<file path="src/rtl/rib_arbiter.sv">
// rtl/rib_arbiter.sv - sequential RIB bus arbiter with burst limit and no-ack timeout
module rib_arbiter #(
    parameter int N_MASTERS = 4,
    parameter int CORE_IDX  = 3,
    parameter int MAX_BURST = 8,
    parameter int TIMEOUT   = 64,
    localparam int ID_W     = (N_MASTERS > 1) ? $clog2(N_MASTERS) : 1
) (
    input  logic                 clk,
    input  logic                 rst,
    input  logic [N_MASTERS-1:0] req_i,
    input  logic                 ack_i,
    output logic [N_MASTERS-1:0] grant_o,
    output logic [ID_W-1:0]      grant_id_o,
    output logic                 busy_o,
    output logic                 hold_flag_rib_o,
    output logic                 timeout_o
);

    localparam int BEAT_W = $clog2(MAX_BURST) + 1;
    localparam int WAIT_W = $clog2(TIMEOUT) + 1;

    typedef enum logic {
        S_IDLE  = 1'b0,
        S_GRANT = 1'b1
    } state_t;

    state_t               state_q, state_d;
    logic [N_MASTERS-1:0] grant_q, grant_d;
    logic [ID_W-1:0]      id_q, id_d;
    logic                 busy_q, busy_d;
    logic                 to_q, to_d;
    logic [BEAT_W-1:0]    beat_q, beat_d;
    logic [WAIT_W-1:0]    wait_q, wait_d;
    logic [N_MASTERS-1:0] skip_q, skip_d;

    logic [N_MASTERS-1:0] cand;
    logic                 win_found;
    logic [ID_W-1:0]      win_idx;
    logic                 owner_req;
    logic                 others_req;
    logic                 beat_max;
    logic                 wait_max;

    // Fixed-priority pick among requesters, skipping a just-demoted master unless it is the only one asking
    always_comb begin
        cand = req_i & ~skip_q;
        if (cand == '0) begin
            cand = req_i;
        end
        win_found = 1'b0;
        win_idx   = '0;
        for (int i = N_MASTERS - 1; i >= 0; i--) begin
            if (cand[i]) begin
                win_found = 1'b1;
                win_idx   = ID_W'(i);
            end
        end
    end

    assign owner_req  = |(req_i & grant_q);
    assign others_req = |(req_i & ~grant_q);
    assign beat_max   = (beat_q == BEAT_W'(MAX_BURST - 1));
    assign wait_max   = (wait_q == WAIT_W'(TIMEOUT - 1));

    // Next-state and registered-output logic; owner release order is req drop, then burst limit, then timeout
    always_comb begin
        state_d = state_q;
        grant_d = grant_q;
        id_d    = id_q;
        busy_d  = busy_q;
        to_d    = 1'b0;
        beat_d  = beat_q;
        wait_d  = wait_q;
        skip_d  = skip_q;

        case (state_q)
            S_IDLE: begin
                skip_d  = '0;
                grant_d = '0;
                id_d    = '0;
                busy_d  = 1'b0;
                if (win_found) begin
                    state_d = S_GRANT;
                    grant_d = N_MASTERS'(1) << win_idx;
                    id_d    = win_idx;
                    busy_d  = 1'b1;
                    beat_d  = '0;
                    wait_d  = '0;
                end
            end

            S_GRANT: begin
                if (ack_i) begin
                    wait_d = '0;
                    if (!beat_max) begin
                        beat_d = beat_q + BEAT_W'(1);
                    end
                end else if (!wait_max) begin
                    wait_d = wait_q + WAIT_W'(1);
                end

                if (!owner_req) begin
                    state_d = S_IDLE;
                    grant_d = '0;
                    id_d    = '0;
                    busy_d  = 1'b0;
                end else if (ack_i && beat_max && others_req) begin
                    state_d = S_IDLE;
                    grant_d = '0;
                    id_d    = '0;
                    busy_d  = 1'b0;
                    skip_d  = grant_q;
                end else if (!ack_i && wait_max) begin
                    state_d = S_IDLE;
                    grant_d = '0;
                    id_d    = '0;
                    busy_d  = 1'b0;
                    skip_d  = grant_q;
                    to_d    = 1'b1;
                end
            end

            default: begin
                state_d = S_IDLE;
                grant_d = '0;
                id_d    = '0;
                busy_d  = 1'b0;
            end
        endcase
    end

    // State and output registers; reset drops the grant immediately
    always_ff @(posedge clk or negedge rst) begin
        if (!rst) begin
            state_q <= S_IDLE;
            grant_q <= '0;
            id_q    <= '0;
            busy_q  <= 1'b0;
            to_q    <= 1'b0;
            beat_q  <= '0;
            wait_q  <= '0;
            skip_q  <= '0;
        end else begin
            state_q <= state_d;
            grant_q <= grant_d;
            id_q    <= id_d;
            busy_q  <= busy_d;
            to_q    <= to_d;
            beat_q  <= beat_d;
            wait_q  <= wait_d;
            skip_q  <= skip_d;
        end
    end

    assign grant_o         = grant_q;
    assign grant_id_o      = id_q;
    assign busy_o          = busy_q;
    assign timeout_o       = to_q;
    assign hold_flag_rib_o = req_i[CORE_IDX] & ~grant_q[CORE_IDX];

endmodule

</file>
<file path="config.mk">
export PLATFORM = ihp-sg13g2
export DESIGN_NAME = rib_arbiter
export DESIGN_NICKNAME = d
export VERILOG_FILES = /design/src/rtl/rib_arbiter.sv
export SDC_FILE = /design/constraint.sdc
export NUM_CORES = 1
export LEC_CHECK = 0
export BUFFER_PORTS_ARGS = -buffer_cell sg13g2_buf_2
export CORE_ASPECT_RATIO = 0.9
export CORE_UTILIZATION = 30
export DETAILED_ROUTE_END_ITERATION = 12
export GPL_TIMING_DRIVEN = 0
export MAX_ROUTING_LAYER = Metal4
export PLACE_DENSITY_LB_ADDON = 0.1
export SYNTH_ARGS = -nofsm -noshare
export SYNTH_HDL_FRONTEND = slang
export SYNTH_SLANG_ARGS = --single-unit
export TNS_END_PERCENT = 100
</file>
<file path="constraint.sdc">
create_clock -name clk -period 3.2 [get_ports clk]
set_clock_uncertainty 0.1 [all_clocks]
set_input_delay 0.64 -clock clk [delete_from_list [all_inputs] [get_ports clk]]
set_output_delay 0.64 -clock clk [all_outputs]
set_load 0.05 [all_outputs]
</file>
* Word level (Yosys, flattened, before mapping) *
Index checks and enable logic that the tools add are counted.

word-level totals
  flip-flop bits (word level) = 24
  output and inout bits = 9
  word-level logic and storage cells = 82

cells by class
  add/sub/neg operators = 2
  equality and inequality tests = 9
  shift operators = 1
  mux-type cells = 44
  bitwise logic cells = 8
  reduce and logical (&&, ||, !) cells = 10

operators by type and width
  kind                                                  number
  2-to-1 mux 4 bit                                      11
  one-hot mux 4 bit (2 select lines)                    3
  2-to-1 mux 7 bit                                      3
  2-to-1 mux 2 bit                                      8
  2-to-1 mux 1 bit                                      15
  one-hot mux 7 bit (2 select lines)                    1
  bitwise AND 4 bit                                     3
  NOT 4 bit                                             2
  OR reduction 4 bit                                    2
  adder 7 x 1 -> 7 bit (second input constant)          1
  equality test 7 x 6 -> 1 bit (second input constant)  1
  != test 2 bit (second input constant)                 3
  adder 4 x 1 -> 4 bit (second input constant)          1
  equality test 4 x 3 -> 1 bit (second input constant)  1
  logical NOT 4 bit                                     1
  != test 4 x 2 -> 1 bit (second input constant)        1
  one-hot mux 1 bit (2 select lines)                    2
  one-hot mux 2 bit (2 select lines)                    1
  AND reduction 2 bit                                   2
  left shift 1 x 2 -> 4 bit (first input constant)      1
  logical AND 1 bit                                     3
  != test 3 x 1 -> 1 bit (second input constant)        1
  != test 3 bit (second input constant)                 1
  AND reduction 3 bit                                   1
  other kinds (4)                                       5

* Depth between registers and ports, before layout *
Gate-level depths: netlist (run 1).

  depth in word-level cells = 11
  gate-level depth with buffers = 6

* Worst setup path after synthesis (run 1) *
No wires, ideal clock.

  kind = in2reg
  start point = input req_i[3]
  end point = register skip_q[1]
  setup time = 127 ps
  arrival = 1488 ps
  data required time = 2973 ps
  slack = 1485 ps
  cell stages on the path = 6
  buffers on the path = 1
  cells stage by stage = nor2b_2 or4_1 a221oi_1 buf_4 mux2_1 o21ai_1

on the way
  word-level cells in the longest chain between the ends = 6
  elaborated cells on any way between the ends = 11
  classes of those cells = eq/ne (2); mux (3); bitwise (2); reduce/logical (4)

ends and longest elaborated chain
  what                                line  source
  start, declared                     11    input logic [N_MASTERS-1:0] req_i,
  bitwise AND 4 bit                   62    assign others_req = |(req_i & ~grant_q);
  OR reduction 4 bit                  62
  logical AND 1 bit                   108   end else if (ack_i && beat_max && others_req) begin
  2-to-1 mux 4 bit                    108
  2-to-1 mux 4 bit                    103   if (!owner_req) begin
  one-hot mux 4 bit (2 select lines)  77    case (state_q)
  end signal, assigned                152   skip_q <= skip_d;
  end, declared                       35    logic [N_MASTERS-1:0] skip_q, skip_d;

Several ways; a longest one is shown, not always the timed one. The select of a mux whose other input is x is not followed.
A chain may end at the register's enable or synchronous reset.

* Worst setup path after layout (run 1) *
  start point = input req_i[3]
  end point = register skip_q[0]

The elaborated chain is that of the path after synthesis.

==> results of run 1 <==
## worst max-delay path: stages
cell	delay, ps
buf_2	90
nor2b_2	100
or4_1	210
a221oi_1	150
buf_4	130
buf_1	200
mux2_1	210
o21ai_1	40
## metal layers
layer | global-route usage, % | vias up | part of all wire, %
Metal3 | 7.07 | 12 | 47
Metal2 | 10.5 | 539 | 52
Metal4 | 0 | 0 | 1.1
Metal1 | - | 622 | -
Metal5 | - | - | 0
## report_power, final
group | internal, mW | total [mW] | switching, mW
registers | 0.508 | 0.548 | 0.0405
logic | 0.104 | 0.295 | 0.191
clock network | 0.0577 | 0.123 | 0.0647
## state kept, by name (all words and copies together) (netlist names)
name	flops
beat_q	4
busy_o	1
grant_id_o	2
grant_o	4
skip_q	4
state_q	1
timeout_o	1
wait_q	7
## cells by family (layout without fill, tap and decap cells)
group	Yosys count	in the layout	synth area share [%]
DFF	24	24	49.1
AOI/OAI and AO/OA	43	43	17.7
buffers and inverters	24	53	6.81
muxes	3	3	2.27
and+or+nand+nor	62	62	24.2
## area by class of cell
class                   count  area (sq um)  share of cell area (%)
clock buffers               5          72.6                    2.72
multi-input cells         108          1060                    39.6
inverters                  19           103                    3.87
plain buffers               5          59.9                    2.24
flip-flops and latches     24          1180                    44.0
repair buffers             24           201                    7.54
## cell usage in the layout (no fill, tap or decap)
cell and instances:
nand2_1 13, a21oi_1 8, a21o_1 1, and3_1 1
nor3_2 1, or4_1 2, a221oi_1 4, nand3b_1 1
nor3_1 4, or2_1 1, buf_4 8, buf_1 10
nand2_2 1, inv_1 19, nand2b_1 5, nor2b_1 5
and2_1 1, nor2b_2 2, nand3_1 14, nor4_2 1
buf_2 16, a22oi_1 5, nor2_1 7, o21ai_1 25
nand4_1 3, dfrbpq_1 24, mux2_1 3
## metrics by stage
stage	power [mW]	utilization (%)
after floorplan	0.754	-
after global placement	0.838	32.5
after detailed placement	0.849	33.4
after CTS	0.972	34.3
after global routing	1.02	34.3
final	0.966	34.3
## final timing paths
check / from / end / cells past startpoint
max: req_i[3] / skip_q[0] / 8
min: wait_q[2] / wait_q[2] / 2
max reg2reg: grant_o[3] / skip_q[0] / 7
min reg2reg: wait_q[2] / wait_q[2] / 2
max in group asynchronous: rst / grant_o[1] / 3
min in group asynchronous: rst / wait_q[6] / 3
==> results.json, run 1 <==
{
  "htreeDepth": 2,
  "grt_max_degree": 9,
  "synth_common_cells": "25 x o21ai_1, 24 x dfrbpq_1, 19 x inv_1",
  "synth_seq_cells": 24,
  "outcome": "complete, no violations",
  "p_per_area_nw_per_um2": 362,
  "io_buffers": 15,
  "place_congestion": 0.562,
  "syn_avg_cell_area_sq_um": 15.4,
  "slew_viol_final": 0,
  "fin_hold_ws_ps": 192,
  "period_share_pct": 56.9,
  "grt_pass1_wl_um": 7420,
  "regToRegSetupSlack_ps": 1710,
  "fmax_ghz": 0.549,
  "place_inst": 180,
  "cts_buffers": 5,
  "drt_first_pass_iters": 4,
  "stdcell_count": 185,
  "synth_area_sq_um": 2400,
  "rows": 22,
  "fin_crit_ps": 1820,
  "finalWirelength_um": 4550,
  "hold_viol": 0,
  "synth.distinct_cells": 27,
  "fin_nets": 194,
  "synthTopCellsByArea": "dfrbpq_1 49%, o21ai_1 9.5%, nand3_1 5.3%",
  "clk_path_buf_depth": 2,
  "synth_top_area_share_pct": 49.1,
  "tap_cells": 0,
  "cts-root-buf": "buf_4",
  "die_y_um": 120,
  "holdBufCountCts": 0,
  "clkTransAtPathRegs_ps": 50,
  "cts_resized": 0,
  "wl_metal4_um": 51,
  "insertion_delay_ps": 200,
  "post_dp_cell_area_sq_um": 2600,
  "antenna_cells": 0,
  "synth_nets": 163,
  "vias": 1173,
  "yosysMostFrequentCell": "o21ai_1",
  "hpwlAfterDp_um": 3460,
  "post_drt_wl_per_cell_um": 24.6,
  "remaining_drc_errors": 0,
  "timing.final.ws_setup_ps": 1380,
  "maxCapViolCount": 0,
  "synthCells": 156,
  "synth_flop_cell": "dfrbpq_1",
  "stdcell_area_sq_um": 2670,
  "yosysSeqAreaShare_pct": 49.1,
  "fin_tns_setup_ps": 0,
  "drive_gt1_share_pct": 15.7,
  "critPathRequiredTime_ps": 3170,
  "postCtsSetupRepairBufs": 0,
  "slew_headroom_pct": 87.0,
  "worstSetupStartpointType": "primary input",
  "power.leakage_nw": 327,
  "core-area_sq_um": 7780,
  "drv_fanout": 0,
  "rsz0062_at_grt": "false",
  "grt-ovfl-total": 0,
  "synth.largest_area_cell": "dfrbpq_1",
  "critPathArrivalTime_ps": 1790,
  "cp_max_fo": 8,
  "cts_tree": "done",
  "metal2_length_um": 2380,
  "syn_to_final_growth_pct": 11.4,
  "grt_pass1_vias": 1226,
  "fillCellCount": 526,
  "ant_nets": 0,
  "die_w_um": 129,
  "place_ws_ps": 1170,
  "io_pins": 16,
  "hp-class": "register to register",
  "ir_worst_vdd_mv": 2.17,
  "yosysWarningCount": 1,
  "cts.sinks": 24,
  "worstMarginPinSlew_ps": 325,
  "dieArea_sq_um": 15500,
  "grt_usage_pct": 5.97,
  "vias_per_cell": 6.34,
  "endpoint_kind": "register",
  "metal3_length_um": 2120,
  "start_util_pct": 30.8,
  "final-setup-viol-count": 0,
  "critPathKind": "primary input to register",
  "antenna_found_initial": 0,
  "drt_first_iter_violations": 69
}
No activity file was read; power rests on OpenSTA's default activity.
==> run 2, diff against run 1 <==
--- a/config.mk
+++ b/config.mk
@@ -5,6 +5,7 @@
 export SDC_FILE = /design/constraint.sdc
 export NUM_CORES = 1
 export LEC_CHECK = 0
+export ABC_AREA = 1
 export BUFFER_PORTS_ARGS = -buffer_cell sg13g2_buf_2
 export CORE_ASPECT_RATIO = 0.9
 export CORE_UTILIZATION = 30
==> constraint.sdc (replaced) <==
create_clock -name clk -period 1.5 [get_ports clk]
set_clock_uncertainty 0.1 [all_clocks]
set_input_delay 0.3 -clock clk [delete_from_list [all_inputs] [get_ports clk]]
set_output_delay 0.3 -clock clk [all_outputs]
set_load 0.05 [all_outputs]
==> run 2 against run 1 <==
Net effect: die area is 1.7% higher; via count is 0.68% higher; combinational power grew to 2.9 times the previous value; critical path depth is 5 higher; clock power is 120% higher; critical endpoint is now wait_q[6]; largest power group unchanged.
==> results.json, run 2 <==
{
  "yosysSeqAreaShare_pct": 47.9,
  "hp-class": "register to register",
  "fillCellCount": 549,
  "timing.final.ws_setup_ps": 157,
  "maxCapViolCount": 0,
  "final_common_cell": "nand2_1",
  "rr_worst_depth": 11,
  "start_util_pct": 31.0,
  "p_per_area_nw_per_um2": 876,
  "core-area_sq_um": 7900,
  "timing.rr.end": "beat_q[3]",
  "clockPowerShare_pct": 11.1,
  "largest_reg_flops": 7,
  "remaining_drc_errors": 0,
  "fin_crit_ps": 1340,
  "power.leakage_nw": 330,
  "cp-endpoint": "wait_q[6]",
  "hold_viol": 0,
  "drv_fanout": 0,
  "hpwlAfterDp_um": 3560,
  "sw_frac_of_total_pct": 33.9,
  "cts-root-buf": "buf_4",
  "critPathKind": "primary input to register",
  "antenna_found_initial": 0,
  "grt_usage_pct": 6.20,
  "htreeDepth": 2,
  "synth_flop_cell": "dfrbpq_1",
  "cts_tree": "done",
  "outcome": "complete, no violations",
  "register_area_sq_um": 1180,
  "regMostFlops": "wait_q",
  "synth.largest_area_cell": "dfrbpq_1",
  "final_cell_mix": "52 x nand2_1, 24 x dfrbpq_1, 21 x inv_1",
  "power_frac_seq_pct": 53.1,
  "crit_top_cell": "nand2_1",
  "post_drt_wl_per_cell_um": 21.8,
  "holdBufCountCts": 0,
  "r2r_start": "skip_q[0]",
  "antenna_cells": 0,
  "slew_headroom_pct": 90.3,
  "io_pins": 16,
  "endpoint_kind": "register",
  "finalWirelength_um": 4530,
  "place_congestion": 0.559,
  "ant_nets": 0,
  "cts.sinks": 24,
  "yosysMostFrequentCell": "nand2_1",
  "drive_gt1_share_pct": 17.3,
  "io_buffers": 15,
  "synth_nets": 189,
  "cpMaxStageDelayCell": "buf_2",
  "synth_common_cells": "52 x nand2_1, 24 x dfrbpq_1, 21 x inv_1",
  "synthTopCellsByArea": "dfrbpq_1 48%, nand2_1 15%, nand3_1 7.4%",
  "regToRegSetupSlack_ps": 170,
  "slowest_delay_ps": 120,
  "cp_max_fo": 8,
  "drt_first_iter_violations": 30,
  "crit_start": "req_i[3]",
  "fmax_ghz": 0.745,
  "vias_per_cell": 5.68,
  "period_share_pct": 89.5,
  "die_w_um": 130,
  "critPathArrivalTime_ps": 1320,
  "syn_avg_cell_area_sq_um": 13.5,
  "rows": 22,
  "final-setup-viol-count": 0,
  "synthCells": 182,
  "synth_area_sq_um": 2450,
  "p_comb_share_pct": 35.8,
  "whs_path_depth": 2,
  "grt_pass1_wl_um": 7740,
  "synth_seq_cells": 24,
  "vias": 1181,
  "p_switching_uw": 806,
  "die_y_um": 121,
  "place_ws_ps": -116,
  "grt_pass1_vias": 1271,
  "tap_cells": 0,
  "worstSetupStartpointType": "primary input",
  "clk_path_buf_depth": 2,
  "ir_worst_vdd_mv": 7.46,
  "clkTransAtPathRegs_ps": 50,
  "grt-ovfl-total": 0,
  "rsz0062_at_grt": "false",
  "path_cells": "buf_2, inv_1, nor2_1, nor2_2, nand2_1, a21oi_2, nor2_1, nand2_1, nand2_2, buf_8, buf_2, nand3_1, nand2_1",
  "p_int_mw": 1.57,
  "yosysWarningCount": 1,
  "synth_top_area_share_pct": 47.9,
  "multi_input_area_sq_um": 1120,
  "drt_first_pass_iters": 4,
  "synth.distinct_cells": 20,
  "grt_max_degree": 9,
  "worstMarginPinSlew_ps": 242,
  "fin_nets": 217,
  "slew_viol_final": 0,
  "fin_hold_ws_ps": 197,
  "cts_buffers": 5,
  "dieArea_sq_um": 15700,
  "critPathRequiredTime_ps": 1480,
  "insertion_delay_ps": 190,
  "syn_to_final_growth_pct": 10.7
}
-- run 2: repair_timing --
item                                    CTS  global route
resized for setup                         0             3
endpoints found under the setup margin    0             8
setup buffers                             0             0
-- run 2: cell families after synthesis --
| logic type | synth area share, % |
|---|---|
| flops | 47.9 |
| compound gates | 4.29 |
| simple gates | 41.2 |
| buf+inv | 6.58 |
-- run 2: worst min path at each step --
stage / endpoint / from / slack, ps
after floorplan: skip_q[0] / skip_q[0] / 160
after detailed placement: skip_q[0] / skip_q[0] / 190
final: wait_q[3] / wait_q[3] / 200
after CTS: skip_q[0] / skip_q[0] / 200
after global routing: beat_q[0] / ack_i / 210
after global placement: skip_q[0] / skip_q[0] / 180
-- run 2: worst max-delay path: cells and delay by family --
kind                   cells  cell delay (ps)
buffers and inverters      4              350
AOI/OAI and AO/OA          1              100
and+or+nand+nor            8              560
-- run 2: layout make-up --
type | instances | area share (%)
inverters | 22 | 4.48
clock buffers | 5 | 2.67
plain buffers | 3 | 1.47
multi-input cells | 133 | 41.4
repair buffers | 21 | 6.68
flip-flops and latches | 24 | 43.3
-- run 2: routing by layer --
metal / part of all wire (%) / track usage [%] / wire length [um] / vias to the layer above
Metal4: 1.0 / 0 / 47 / 0
Metal2: 54 / 11.0 / 2440 / 516
Metal1: - / - / - / 650
Metal5: 0 / - / 0 / -
Metal3: 45 / 7.19 / 2040 / 15
-- run 2: power groups by stage --
stage	sequential, mW	clock (mW)	combinational [mW]
3_3_place_gp	1.27	0	0.818
6_report	1.26	0.265	0.851
2_1_floorplan	1.37	0	0.503
5_1_grt	1.29	0.296	0.955
4_1_cts	1.27	0.274	0.855
3_5_place_dp	1.28	0	0.851
-- run 2: per-stage QoR --
stage	total power, mW	instances	instance area [sq um]	util (%)	TNS (ps)
after floorplan	1.87	182	2450	-	0
after global placement	2.09	197	2590	32.8	0
after detailed placement	2.13	203	2630	33.3	-769
after CTS	2.40	208	2710	34.2	0
after global routing	2.54	208	2710	34.3	0
final	2.38	208	2710	34.3	0
